File: src/rtl/bitcnt_pkg.sv
// Shared definitions for the bit-count arbiter: operand/function widths,
// function codes and the response buffer state encoding.
package bitcnt_pkg;

   localparam int FUNC_W = 3;
   localparam int DATA_W = 64;

   typedef enum logic [FUNC_W-1:0] {
      FUNC_POPCNT64 = 3'b000,
      FUNC_POPCNT32 = 3'b001,
      FUNC_CLZ64    = 3'b010,
      FUNC_CLZ32    = 3'b011,
      FUNC_CTZ64    = 3'b100,
      FUNC_CTZ32    = 3'b101
   } func_t;

   typedef enum logic {
      RSP_EMPTY = 1'b0,
      RSP_FULL  = 1'b1
   } rsp_state_t;

   // Codes 110 and 111 have no operation behind them.
   function automatic logic is_legal_func(input logic [FUNC_W-1:0] func);
      return (func != 3'b110) && (func != 3'b111);
   endfunction

endpackage

File: src/rtl/bitcnt_rr_pick.sv
// Rotating-priority picker: the search starts one past ptr and wraps, so
// the index in ptr itself has the lowest priority this cycle.
module bitcnt_rr_pick #(
   parameter int N  = 4,
   parameter int IW = 2
) (
   input  logic [N-1:0]  req,
   input  logic [IW-1:0] ptr,
   output logic [N-1:0]  grant,
   output logic [IW-1:0] grant_idx,
   output logic          grant_any
);

   always_comb begin
      grant     = '0;
      grant_idx = '0;
      grant_any = 1'b0;
      for (int k = 1; k <= N; k++) begin
         if (!grant_any && req[(int'(ptr) + k) % N]) begin
            grant_any                     = 1'b1;
            grant[(int'(ptr) + k) % N]    = 1'b1;
            grant_idx                     = IW'((int'(ptr) + k) % N);
         end
      end
   end

endmodule

File: src/rtl/bitcnt_arbiter.sv
// Round-robin sharing of one combinational bit-count unit between NREQ
// requesters, with a single-entry response register on the output side.
module bitcnt_arbiter
   import bitcnt_pkg::*;
#(
   parameter int NREQ = 4,
   parameter int IDW  = 2,
   parameter int CNTW = 32
) (
   input  logic                     clk,
   input  logic                     reset,
   input  logic [NREQ-1:0]          req_valid,
   output logic [NREQ-1:0]          req_ready,
   input  logic [NREQ*DATA_W-1:0]   req_data,
   input  logic [NREQ*FUNC_W-1:0]   req_func,
   output logic [DATA_W-1:0]        bc_din_data,
   output logic [FUNC_W-1:0]        bc_din_func,
   input  logic [DATA_W-1:0]        bc_dout_data,
   output logic                     rsp_valid,
   input  logic                     rsp_ready,
   output logic [IDW-1:0]           rsp_id,
   output logic [DATA_W-1:0]        rsp_data,
   output logic                     rsp_err,
   output logic [CNTW-1:0]          op_count
);

   rsp_state_t          state_q, state_d;
   logic                can_accept;
   logic                handshake;
   logic                func_legal;
   logic [NREQ-1:0]     grant;
   logic [IDW-1:0]      grant_idx;
   logic                grant_any;
   logic [IDW-1:0]      rr_ptr_q, rr_ptr_d;
   logic [IDW-1:0]      rsp_id_q, rsp_id_d;
   logic [DATA_W-1:0]   rsp_data_q, rsp_data_d;
   logic                rsp_err_q, rsp_err_d;
   logic [CNTW-1:0]     op_count_q, op_count_d;

   bitcnt_rr_pick #(
      .N  (NREQ),
      .IW (IDW)
   ) u_pick (
      .req       (req_valid),
      .ptr       (rr_ptr_q),
      .grant     (grant),
      .grant_idx (grant_idx),
      .grant_any (grant_any)
   );

   // The unit sees the granted operand even when the buffer stalls; it is
   // purely combinational so this costs nothing and keeps the mux simple.
   always_comb begin
      bc_din_data = '0;
      bc_din_func = '0;
      for (int i = 0; i < NREQ; i++) begin
         if (grant[i]) begin
            bc_din_data = req_data[i*DATA_W +: DATA_W];
            bc_din_func = req_func[i*FUNC_W +: FUNC_W];
         end
      end
   end

   assign func_legal = is_legal_func(bc_din_func);
   assign handshake  = grant_any && can_accept && !reset;
   assign req_ready  = (can_accept && !reset) ? grant : '0;

   always_ff @(posedge clk or posedge reset) begin
      if (reset) begin
         state_q <= RSP_EMPTY;
      end else begin
         state_q <= state_d;
      end
   end

   always_comb begin
      state_d = state_q;
      case (state_q)
         RSP_EMPTY: if (handshake)               state_d = RSP_FULL;
         RSP_FULL:  if (rsp_ready && !handshake) state_d = RSP_EMPTY;
         default:                                state_d = RSP_EMPTY;
      endcase
   end

   // A full buffer can take a new result only in the cycle it drains.
   always_comb begin
      can_accept = 1'b0;
      rsp_valid  = 1'b0;
      case (state_q)
         RSP_EMPTY: can_accept = 1'b1;
         RSP_FULL: begin
            can_accept = rsp_ready;
            rsp_valid  = 1'b1;
         end
         default: can_accept = 1'b0;
      endcase
   end

   always_comb begin
      rr_ptr_d   = rr_ptr_q;
      rsp_id_d   = rsp_id_q;
      rsp_data_d = rsp_data_q;
      rsp_err_d  = rsp_err_q;
      op_count_d = op_count_q;
      if (handshake) begin
         rr_ptr_d   = grant_idx;
         rsp_id_d   = grant_idx;
         rsp_err_d  = !func_legal;
         rsp_data_d = func_legal ? bc_dout_data : '0;
         if (op_count_q != '1) begin
            op_count_d = op_count_q + CNTW'(1);
         end
      end
   end

   always_ff @(posedge clk or posedge reset) begin
      if (reset) begin
         rr_ptr_q   <= IDW'(NREQ - 1);
         rsp_id_q   <= '0;
         rsp_data_q <= '0;
         rsp_err_q  <= 1'b0;
         op_count_q <= '0;
      end else begin
         rr_ptr_q   <= rr_ptr_d;
         rsp_id_q   <= rsp_id_d;
         rsp_data_q <= rsp_data_d;
         rsp_err_q  <= rsp_err_d;
         op_count_q <= op_count_d;
      end
   end

   assign rsp_id   = rsp_id_q;
   assign rsp_data = rsp_data_q;
   assign rsp_err  = rsp_err_q;
   assign op_count = op_count_q;

endmodule

File: config.mk
export PLATFORM = ihp-sg13g2
export DESIGN_NAME = bitcnt_arbiter
export DESIGN_NICKNAME = d
export VERILOG_FILES = /design/src/rtl/bitcnt_pkg.sv /design/src/rtl/bitcnt_rr_pick.sv /design/src/rtl/bitcnt_arbiter.sv
export SDC_FILE = /design/constraint.sdc
export NUM_CORES = 1
export LEC_CHECK = 0
export BUFFER_PORTS_ARGS = -buffer_cell sg13g2_buf_2
export CAP_MARGIN = 20
export CORE_MARGIN = 24
export CORE_UTILIZATION = 39
export CTS_CLUSTER_SIZE = 5
export DETAILED_ROUTE_END_ITERATION = 16
export PLACE_DENSITY = 0.83
export REMOVE_ABC_BUFFERS = 1
export SLEW_MARGIN = 20
export SYNTH_ARGS = -nofsm -noshare
export SYNTH_HDL_FRONTEND = slang
export SYNTH_SLANG_ARGS = --single-unit
export TNS_END_PERCENT = 100
File: constraint.sdc
create_clock -name clk -period 2.8 [get_ports clk]
set_input_delay 0.28 -clock clk [delete_from_list [all_inputs] [get_ports clk]]
set_output_delay 0.28 -clock clk [all_outputs]
set_load 0.02 [all_outputs]
# Yosys cells after proc, flatten, opt, wreduce, memory -nomap -nowiden
# Cells that the tools add are included.
# totals
register_bits	102
inputBits	339
out_inout_bits	171
wordCells	100
# op_classes
addsub	5
order_cmp	8
n_eq_ne	3
n_mux	47
n_bitwise	8
n_reduce_logical	23
# ops
cell	n
64-bit two-way mux	5
32-bit by 1-bit adder with 32-bit output (second input constant)	1
32-bit != test (second input constant)	1
4-bit two-way mux	5
1-bit two-way mux	19
3-bit by 4-bit < comparator with 1-bit output (second input constant)	4
3-bit by 1-bit >= comparator with 1-bit output (second input constant)	4
1-bit logical AND	12
3-bit two-way mux	4
4-bit OR	3
1-bit binary-select mux with 2-bit select	4
1-bit demux with 2-bit select	4
2-bit two-way mux	4
2-bit OR reduction	4
1-bit logical NOT	6
3-bit != test (second input constant)	2
2-bit by 1-bit adder with 2-bit output (second input constant)	2
2-bit adder (second input constant)	2
1-bit bitwise AND (first input constant)	4
1-bit case mux with 2 select lines	2
2-bit AND reduction	1
1-bit inverter	1

# Longest topological paths before layout
# Gate-level depths: netlist of the first run.
# logic_depth
ltp_word	23
ltp_mapped	10
mapped_depth_nobuf	6

# Cells and area by module
# Synthesis of the first run repeated with hierarchy kept, for this count alone.
# hier_totals
cells_unflattened	860
area_unflattened_um2	11629.6
# modules_own_cells
mod	n_inst	cells_per_inst	area_each_um2	seq_area_each_um2
bitcnt_arbiter	1	830	11346.5	4996.9
bitcnt_rr_pick	1	30	283.0	0.0

# Worst setup path before layout of the first run
# OpenSTA, ideal clock, no wires.
# synth_timing
path_type	in2reg
from	input port reset
to	register op_count_q[30] (netlist: op_count[30])
t_arrival_ns	2.796
slack_ns	-0.118
path_stages	7
path_buffers	2
path_cell_list	inv_1 nand3_1 buf_2 or4_1 buf_2 nor4_2 mux2_1
# synth_between
elab_chain_cells	3
# synth_rtl
item	line_no	text
start, declared	bitcnt_arbiter.sv:11	input logic reset,
1-bit logical NOT (no line)	--	
1-bit logical AND	bitcnt_arbiter.sv:65	assign handshake = grant_any && can_accept && !reset;
2-bit AND reduction (no line)	--	
end signal, assigned	bitcnt_arbiter.sv:128	op_count_q <= op_count_d;
end, declared	bitcnt_arbiter.sv:38	logic [CNTW-1:0] op_count_q, op_count_d;
# No other way between the ends.
# A chain may end at the register's enable or synchronous reset.

# Final worst setup path of the first run
# layout_timing
from	register rr_ptr_q[1]
to	output port bc_din_data[41]
# layout_between
elab_chain_cells	18
elab_cells_between_ends	64
classes_between	add/sub (4); order compare (8); mux (31); bitwise (7); reduce/logical (14)
# layout_rtl
item	line_no	text
start, declared	bitcnt_arbiter.sv:34	logic [IDW-1:0] rr_ptr_q, rr_ptr_d;
start signal, assigned	bitcnt_arbiter.sv:118	rr_ptr_q <= IDW'(NREQ - 1);
start signal, assigned	bitcnt_arbiter.sv:124	rr_ptr_q <= rr_ptr_d;
2-bit by 1-bit adder with 2-bit output	bitcnt_rr_pick.sv:19, bitcnt_rr_pick.sv:21	
2-bit OR reduction (no line) or 1-bit binary-select mux with 2-bit select (tied branches)	--	
1-bit bitwise AND (no line) or 1-bit two-way mux (tied branches)	--	
3-bit by 4-bit < comparator with 1-bit output (not written as such), or another cell as far along	bitcnt_rr_pick.sv:21	grant[(int'(ptr) + k) % N] = 1'b1;
1-bit logical AND (not written as such) or 1-bit two-way mux (tied branches)	bitcnt_rr_pick.sv:21, bitcnt_rr_pick.sv:19	
1-bit two-way mux (not written as such) or 1-bit logical NOT (tied branches)	bitcnt_rr_pick.sv:21, bitcnt_rr_pick.sv:19	
1-bit demux with 2-bit select or 1-bit logical AND (tied branches)	bitcnt_rr_pick.sv:21, bitcnt_rr_pick.sv:19	
4-bit two-way mux or 1-bit two-way mux (tied branches)	bitcnt_rr_pick.sv:19	if (!grant_any && req[(int'(ptr) + k) % N]) begin
4-bit OR (no line) or 1-bit logical NOT (tied branches)	--	
4-bit two-way mux or 1-bit logical AND (tied branches)	bitcnt_rr_pick.sv:19	
4-bit OR (no line) or 1-bit two-way mux (tied branches)	--	
4-bit two-way mux or 1-bit logical NOT (tied branches)	bitcnt_rr_pick.sv:19	
4-bit OR (no line) or 1-bit logical AND (tied branches)	--	
4-bit two-way mux (*)	bitcnt_rr_pick.sv:19	
64-bit two-way mux (3 in series)	bitcnt_arbiter.sv:57	if (grant[i]) begin
64-bit two-way mux (*)	bitcnt_arbiter.sv:57	
end, declared	bitcnt_arbiter.sv:16	output logic [DATA_W-1:0] bc_din_data,
# Mark *: on every way between the ends. The rest lies on a longest branch, timed or not. The select of a mux whose other input is x is not followed.

==> impl_metrics.tcl, run 1 <==
set metrics [dict create \
    r2r-end "rsp_data[10]$_DFFE_PP0P_" \
    dr.pass1.iters 4 \
    taps 0 \
    avgRoutedWirePerCell_um 34.2 \
    die_h_um 217 \
    grt_setup_unrepaired "no" \
    hold_viol_final 0 \
    ys_warn_count 1 \
    required_ns 2.52 \
    drive_above_1_share_pct 40.2 \
    io_pins 510 \
    seq_area_mm2 0.00500 \
    regToRegStartpoint "rr_ptr_q[1]$_DFFE_PP1P_" \
    place_congestion 0.772 \
    wl_um 46100 \
    end_kind "output port" \
    syn_to_final_growth_pct 47.3 \
    use_metal4_pct 0.730 \
    fin_skew_ns 0.00504 \
    synth.distinct_cells 37 \
    reg2reg_slack_ns 0.75 \
    antenna_cells 0 \
    vias_per_cell 5.71 \
    grt_usage_pct 12.4 \
    synth_ff_type "dfrbpq_1" \
    stdcell_area_mm2 0.0165 \
    grt_overflow_total 0 \
    start_util_pct 39.8 \
    num-fill-cells 1518 \
    vdd_drop_max_uv 6390 \
    vias 7696 \
    period_share_pct 83.6 \
    grt_pass1_vias 7758 \
    syn_area_mm2 0.0112 \
    worst_r2r_path_depth 9 \
    hold_depth 3 \
    total_leakage_power_nw 846 \
    antenna_found_initial 0 \
    post-dp-hpwl_um 41300 \
    htreeDepth 4 \
    final_cell_mix "buf_2, nand2_1, dfrbpq_1, inv_1, buf_1" \
    worst_pin_slew_ns 0.441 \
    die_area_mm2 0.0472 \
    clock-root-buffer "buf_8" \
    worst_hold_slack_ns 0.159 \
    use_metal3_pct 21.2 \
    netlist_instances 779 \
    coreArea_mm2 0.0281 \
    grt_pass1_wl_um 64400 \
    tns_ns 0 \
    grt_max_degree 17 \
    die_w_um 217 \
    cts_tree "done" \
    postCtsSetupRepairBufs 0 \
    post-route-drc-count 0 \
    crit_arrival_ns 2.06 \
    hold_buffers 0 \
    cap_violations 0 \
    cts_resized 0 \
    rows 44 \
    critPathLaunchType "register" \
    relSlewSlack_pct 82.4 \
    clk_pin_slew_ns 0.03 \
    layout_commonest_cell "buf_2" \
    max_clock_freq_mhz 427 \
    clock_latency_ns 0.29 \
    clock_path_buffers 2 \
    multi_input_area_mm2 0.00496 \
    top_usage_layer "Metal2" \
    post-route-min-period_ns 2.34 \
    gr-usage-metal2_pct 28.7 \
    synth_seq_cells 102 \
    cts_sinks 102 \
    cts_buffers 17 \
    min_to "rsp_data[47]$_DFFE_PP0P_" \
    violations "max-fanout violations" \
    path_max_fanout 8 \
    portBuffers 509 \
    final_nets 1678 \
    status "complete, but fails checks" \
    cellPowerDensity_mw_per_mm2 325 \
    report.final.slew_viol_count 0 \
    drt_iter0_markers 420 \
    min_from "bc_dout_data[47]" \
    drtAntennaViolNets 0 \
    crit_type "register to output port" \
    hp-class "input port to register" \
    finalSetupViolCount 0 \
    avgSynthCellArea_um2 14.4 \
    placed_area_mm2 0.0157 \
    synth.yosys.seq_area_share_pct 44.7 \
    drv_fanout 1 \
]
## kinds of logic (layout without fill, tap and decap cells)
logic type      after synthesis  after routing  synth area share, %
simple gates                350            350                 26.0
compound gates              167            167                 15.3
buf+inv                     137            705                 11.0
flops                       102            102                 44.7
xor+xnor                     20             20                 2.60
mux                           3              3                0.487
## critical path, stage by stage (launching register included)
cell,delay (ns)
dfrbpq_1,0.23
buf_1,0.19
nor2b_1,0.15
a221oi_1,0.09
nor2b_1,0.20
buf_1,0.24
buf_1,0.20
buf_1,0.18
nand2_1,0.10
nand3_1,0.07
buf_2,0.12
## per-layer routing
metal   wire [µm]  up-vias
Metal5         75        -
Metal4       2390        6
Metal3      21800      316
Metal2      21800     3557
Metal1          -     3817
## stage by stage
stage                     util, %  worst slack, ns  cells  total power [W]
final                        58.6            0.461   1347          0.00535
after global routing         58.6            0.313   1347          0.00555
after CTS                    58.6            0.451   1347          0.00535
after detailed placement     55.8            0.709   1320          0.00406
after global placement       55.8            0.792   1320          0.00403
after floorplan                 -            -2.24    722          0.00322
## sequential cells by signal, indices dropped and copies added, names as in the netlist
signal	flops
state_q	1
rr_ptr_q	2
rsp_err	1
op_count	32
rsp_id	2
rsp_data	64
## synthesized netlist by cell type, types with 6 or more instances
cell type    n  area [µm²]
buf_2        8        72.6
inv_1       79         430
nor2_1      10        72.6
nand2_1    215        1560
a221oi_1     7         102
a22oi_1     68         738
nand4_1      8        87.1
or2_1        6        54.4
dfrbpq_1   102        5000
nand3_1     71         644
a21oi_1     15         136
xor2_1      10         145
buf_16       7         318
buf_1       36         261
o21ai_1     69         626
nor2b_1      7        63.5
a21o_1       6        76.2
xnor2_1     10         145
## how the worst max path moves through the flow
stage	startpoint	depth (start not counted)	slack (ns)	endpoint
detailed placement	req_valid[1]	12	0.71	bc_din_data[0]
finish	rr_ptr_q[1]$_DFFE_PP1P_	10	0.46	bc_din_data[41]
floorplan	reset	5	-2.24	op_count[30]$_DFFE_PP0P_
global placement	reset	8	0.79	op_count[22]$_DFFE_PP0P_
CTS	rr_ptr_q[1]$_DFFE_PP1P_	9	0.45	req_ready[3]
global route	rr_ptr_q[1]$_DFFE_PP1P_	9	0.31	req_ready[3]
## report_power, final
| group | internal [W] | switching [W] | total, W |
|---|---|---|---|
| sequential | 0.00229 | 0.000115 | 0.00241 |
| combinational | 0.000636 | 0.00101 | 0.00165 |
| clock | 0.000865 | 0.000422 | 0.00129 |
## final cells by class
type	count	area share (%)
clock buffer	17	4.55
sequential	102	30.3
clock inverter	10	0.330
multi-input combinational	540	30.1
timing repair buffer	598	32.0
inverter	80	2.68
Note: power is estimated with default switching activity, not from simulation.
==> inputs of run 2 (changes only) <==
clock period = 2 ns   (was 2.8 ns; I/O delays follow)
==> run 2 against run 1 <==
  * The run still ends with max-fanout violations unresolved
  * Sequential power grew 41%
  * Routed wire length grew 0.55%
  * Critical path depth shrank 1
  * Clock power grew 40%
  * Clock skew is essentially flat
  * Worst setup slack lost 0.36 ns
  * Sequential share of layout area shrank 0.36 points
  * Register-to-register slack lost 0.60 ns
  * Final area grew 1.3%
  * Global-route usage grew 0.059 points
  * Critical path type unchanged
  * Critical endpoint is now bc_din_data[47]
  * Largest cell class unchanged
  * Largest power group unchanged
==> impl_metrics.tcl, run 2 (synthesized netlist as in run 1, its figures left out) <==
set metrics [dict create \
    taps 0 \
    combPwrFrac_pct 31.2 \
    vdd_drop_max_uv 8520 \
    wl_um 46400 \
    grt_overflow_total 0 \
    post-place-ws_ns 0.166 \
    clk_pin_slew_ns 0.03 \
    vias 7880 \
    grt_pass1_wl_um 64400 \
    post-dp-hpwl_um 41500 \
    grt_max_degree 17 \
    final_cell_mix "buf_2, nand2_1, dfrbpq_1, buf_1, inv_1" \
    num-fill-cells 1523 \
    end_kind "output port" \
    place_congestion 0.788 \
    cellPowerDensity_mw_per_mm2 452 \
    worst_pin_slew_ns 0.390 \
    grt_pass1_vias 7730 \
    p_sw_w 0.00218 \
    drtAntennaViolNets 0 \
    layout_commonest_cell "buf_2" \
    clock-root-buffer "buf_8" \
    sw_frac_of_total_pct 28.9 \
    period_share_pct 95.2 \
    seqPwrFrac_pct 44.9 \
    total_leakage_power_nw 836 \
    stdcell_area_mm2 0.0167 \
    crit_arrival_ns 1.70 \
    coreArea_mm2 0.0281 \
    vias_per_cell 5.78 \
    critPathLaunchType "register" \
    die_area_mm2 0.0472 \
    violations "max-fanout violations" \
    syn_to_final_growth_pct 49.1 \
    cts_sinks 102 \
    rows 44 \
    avgRoutedWirePerCell_um 34.0 \
    status "complete, but fails checks" \
    clock_latency_ns 0.30 \
    hp-class "input port to register" \
    crit_type "register to output port" \
    final_nets 1694 \
    placed_area_mm2 0.0158 \
    report.final.slew_viol_count 0 \
    portBuffers 509 \
    relSlewSlack_pct 84.4 \
    cts_buffers 17 \
    max_clock_freq_mhz 525 \
    io_pins 510 \
    htreeDepth 4 \
    largest_reg_flops 64 \
    cap_violations 0 \
    hold_viol_final 0 \
    path_max_fanout 8 \
    drt_iter0_markers 463 \
    finalSetupViolCount 0 \
    fin_skew_ns 0.00477 \
    antenna_cells 0 \
    antenna_found_initial 0 \
    drive_above_1_share_pct 40.9 \
    drv_fanout 1 \
    required_ns 1.80 \
    tns_ns 0 \
    hold_buffers 0 \
    post-route-drc-count 0 \
    grt_usage_pct 12.5 \
    clkPwrFrac_pct 23.8 \
    post-route-min-period_ns 1.90 \
    start_util_pct 39.8 \
    dr.pass1.iters 5 \
    die_w_um 217 \
    power.internal_w 0.00536 \
    fin_ws_ns 0.0958 \
    die_h_um 217 \
    cts_tree "done" \
    clock_path_buffers 2 \
]
[run 2: cell types whose count changed in the layout (fill, tap and decap cells not counted), moves of 2 or more]
| cell | change |
|---|---|
| buf_2 | +6 |
| buf_4 | +4 |
| buf_1 | +3 |
| buf_8 | +3 |
| dfrbpq_1 | -2 |
| dfrbpq_2 | +2 |
[run 2: power by group through the flow]
stage / registers (W) / logic, W / clock network (W)
floorplan: 0.00358 / 0.000935 / 0
global placement: 0.00340 / 0.00228 / 0
detailed placement: 0.00341 / 0.00232 / 0
CTS: 0.00339 / 0.00232 / 0.00182
global route: 0.00342 / 0.00251 / 0.00191
finish: 0.00339 / 0.00236 / 0.00180
[run 2: path summary, 6_finish.rpt]
| check | from | to | slack (ns) | depth (start not counted) |
|---|---|---|---|---|
| hold reg to reg | rsp_data[16]$_DFFE_PP0P_ | rsp_data[16]$_DFFE_PP0P_ | 0.28 | 2 |
| setup / recovery | rr_ptr_q[1]$_DFFE_PP1P_ | bc_din_data[47] | 0.1 | 9 |
| hold / removal | bc_dout_data[25] | rsp_data[25]$_DFFE_PP0P_ | 0.07 | 3 |
| max in group asynchronous | reset | op_count[0]$_DFFE_PP0P_ | 0.83 | 6 |
| setup reg to reg | rr_ptr_q[1]$_DFFE_PP1P_ | rsp_data[20]$_DFFE_PP0P_ | 0.15 | 9 |
| min in group asynchronous | reset | rsp_data[57]$_DFFE_PP0P_ | 0.28 | 2 |
[run 2: cell type report]
class | instances | area [µm²] | share of cell area, %
timing repair buffer | 614 | 5470 | 32.8
sequential | 102 | 5000 | 30.0
multi-input combinational | 540 | 4960 | 29.8
clock buffer | 17 | 749 | 4.49
inverter | 80 | 441 | 2.64
clock inverter | 10 | 54.4 | 0.326
[run 2: stage by stage]
| stage | cells | utilization (%) | hold slack, ns | power (W) |
|---|---|---|---|---|
| after floorplan | 722 | - | 0.311 | 0.00451 |
| after global placement | 1330 | 56.3 | 0.272 | 0.00568 |
| after detailed placement | 1330 | 56.3 | 0.275 | 0.00572 |
| after CTS | 1357 | 59.1 | 0.0613 | 0.00753 |
| after global routing | 1363 | 59.4 | 0.0588 | 0.00784 |
| final | 1363 | 59.4 | 0.0746 | 0.00754 |
[run 2: critical path, stage by stage (launching register included)]
cell      delay [ns]
dfrbpq_2        0.23
buf_1           0.12
a21o_1          0.15
a221oi_1        0.18
buf_2           0.15
buf_1           0.13
buf_1           0.15
a22oi_1         0.10
nand3_1         0.06
buf_2           0.13
[run 2: layer usage]
layer / part of all wire (%) / track usage [%] / wire (µm)
Metal2: 47 / 29.1 / 21800
Metal3: 47 / 21.1 / 21900
Metal4: 5.8 / 0.758 / 2690
Metal5: 0.14 / 0 / 64
[run 2: timing repair]
action / in CTS / in global routing
setup endpoints to repair: 4 / 56
pin swaps: 0 / 2
cloned: 0 / 0
gates resized for setup: 1 / 8
setup buffers: 0 / 6
==> inputs of run 3 (changes only) <==
CORE_UTILIZATION = 47   (was 39)
PLACE_DENSITY = 0.93   (was 0.83)
clock period = 2.2 ns   (was 2 ns; I/O delays follow)
==> run 3 against run 2 <==
  * Largest power group unchanged
  * The run still ends with max-fanout violations unresolved
  * Power fell by 9.0%
  * Core utilization rose by 12 points
  * Clock-buffer cell count did not move
  * Worst setup slack improved by 0.033 ns
==> impl_metrics.tcl, run 3 (synthesized netlist as in run 1, its figures left out) <==
set metrics [dict create \
    slowest_delay_ns 0.24 \
    avgRoutedWirePerCell_um 35.3 \
    vias_per_cell 6.00 \
    total_leakage_power_nw 569 \
    reg2reg_slack_ns 0.30 \
    final_nets 1688 \
    clock_path_buffers 2 \
    clk_pin_slew_ns 0.03 \
    fin_skew_ns 0.00800 \
    grt_overflow_total 0 \
    grt_pass1_vias 7875 \
    vdd_drop_max_uv 10400 \
    cellPowerDensity_mw_per_mm2 414 \
    crit_slowest_cell "dfrbpq_1" \
    post-dp-hpwl_um 41900 \
    total_power_w 0.00687 \
    post-route-drc-count 0 \
    htreeDepth 4 \
    die_h_um 202 \
    drv_fanout 1 \
    finalSetupViolCount 0 \
    relSlewSlack_pct 80.6 \
    drive_above_1_share_pct 40.7 \
    worst_r2r_path_depth 9 \
    critical_path_cell_count 11 \
    layout_commonest_cell "buf_2" \
    drtAntennaViolNets 0 \
    vias 8139 \
    largest_reg_flops 64 \
    start_util_pct 48.0 \
    rows 40 \
    path_max_fanout 8 \
    fin_ws_ns 0.129 \
    post-route-min-period_ns 2.07 \
    portBuffers 509 \
    hold_buffers 0 \
    dp.cells 1329 \
    grt_max_degree 17 \
    report.final.slew_viol_count 0 \
    path_buf_inv 7 \
    wl_um 48000 \
    max_clock_freq_mhz 483 \
    layout.cells.non_filler 1357 \
    grt_usage_pct 14.8 \
    coreArea_mm2 0.0233 \
    critPathTopFamily "buffers and inverters" \
    post-place-ws_ns 0.261 \
    cap_violations 0 \
    worst_pin_slew_ns 0.487 \
    cts_tree "done" \
    drt_iter0_markers 646 \
    required_ns 1.98 \
    status "complete, but fails checks" \
    io_pins 510 \
    grt_pass1_wl_um 66500 \
    crit_arrival_ns 1.85 \
    clock_latency_ns 0.29 \
    die_area_mm2 0.0409 \
    path_cells "buf_2 -> inv_4 -> a221oi_1 -> nor2b_1 -> buf_2 -> buf_1 -> buf_1 -> buf_1 -> nand2_1 -> nand3_1 -> buf_2" \
    dr.pass1.iters 4 \
    cts_buffers 17 \
    antenna_cells 0 \
    violations "max-fanout violations" \
    critPathLaunchType "register" \
    cts_sinks 102 \
    hp-class "input port to register" \
    syn_to_final_growth_pct 48.2 \
    crit_type "register to output port" \
    final_cell_mix "buf_2, nand2_1, dfrbpq_1, inv_1, buf_1" \
    grt_setup_unrepaired "no" \
    hold_depth 3 \
    taps 0 \
    antenna_found_initial 0 \
    clock-root-buffer "buf_8" \
    period_share_pct 94.2 \
    die_w_um 202 \
    end_kind "output port" \
    place_congestion 0.798 \
    hold_viol_final 0 \
]
## run 3: cell types whose count changed in the layout (fill, tap and decap cells not counted)
cell / previous run / this run
buf_4: 4 / 2
buf_2: 516 / 518
buf_8: 4 / 1
dfrbpq_2: 2 / 0
buf_1: 91 / 88
and3_2: 2 / 1
dfrbpq_1: 100 / 102
and3_1: 3 / 4
## run 3: through the flow
stage	utilization, %	hold slack, ns	setup TNS, ns	cell area, µm²
after global placement	67.6	0.272	0	15800
after detailed placement	67.6	0.277	0	15800
after CTS	71.1	0.0833	0	16600
after floorplan	-	0.323	-297.88	10400
final	71.1	0.101	0	16600
after global routing	71.1	0.0869	0	16600
## run 3: worst paths after layout
| path | from | end |
|---|---|---|
| worst min-delay path | bc_dout_data[50] | rsp_data[50]$_DFFE_PP0P_ |
| max in group asynchronous | reset | op_count[1]$_DFFE_PP0P_ |
| worst min register to register | rsp_data[0]$_DFFE_PP0P_ | rsp_data[0]$_DFFE_PP0P_ |
| min in group asynchronous | reset | rsp_data[63]$_DFFE_PP0P_ |
| worst max register to register | rr_ptr_q[1]$_DFFE_PP1P_ | rsp_data[29]$_DFFE_PP0P_ |
| worst max-delay path | rr_ptr_q[1]$_DFFE_PP1P_ | bc_din_data[2] |
## run 3: where the power goes
group | total, W | switching, W | internal (W)
sequential | 0.00307 | 0.000154 | 0.00292
combinational | 0.00214 | 0.00131 | 0.000828
clock | 0.00166 | 0.000556 | 0.00110
## run 3: layout make-up
class                   instances  area, µm²
multi-input cells             540       4960
inverters                      80        441
fillers                      1021       6720
repair buffers                608       5370
clock buffers                  17        749
flip-flops and latches        102       5000
clock inverters                10       54.4
## run 3: layer usage
metal / up-vias / routed length, µm / GRT usage (%)
Metal5: - / 95 / 0
Metal4: 18 / 3350 / 0.979
Metal1: 3844 / - / -
Metal3: 475 / 21800 / 24.3
Metal2: 3802 / 22800 / 35.1
## run 3: repair_timing
item | in CTS | in global routing
gates resized for setup | 0 | 3
setup buffers | 0 | 1
setup endpoints to repair | 0 | 27
## run 3: worst min-delay path, stage by stage
cell	delay, ns
buf_2	0.06
inv_1	0.03
o21ai_1	0.05
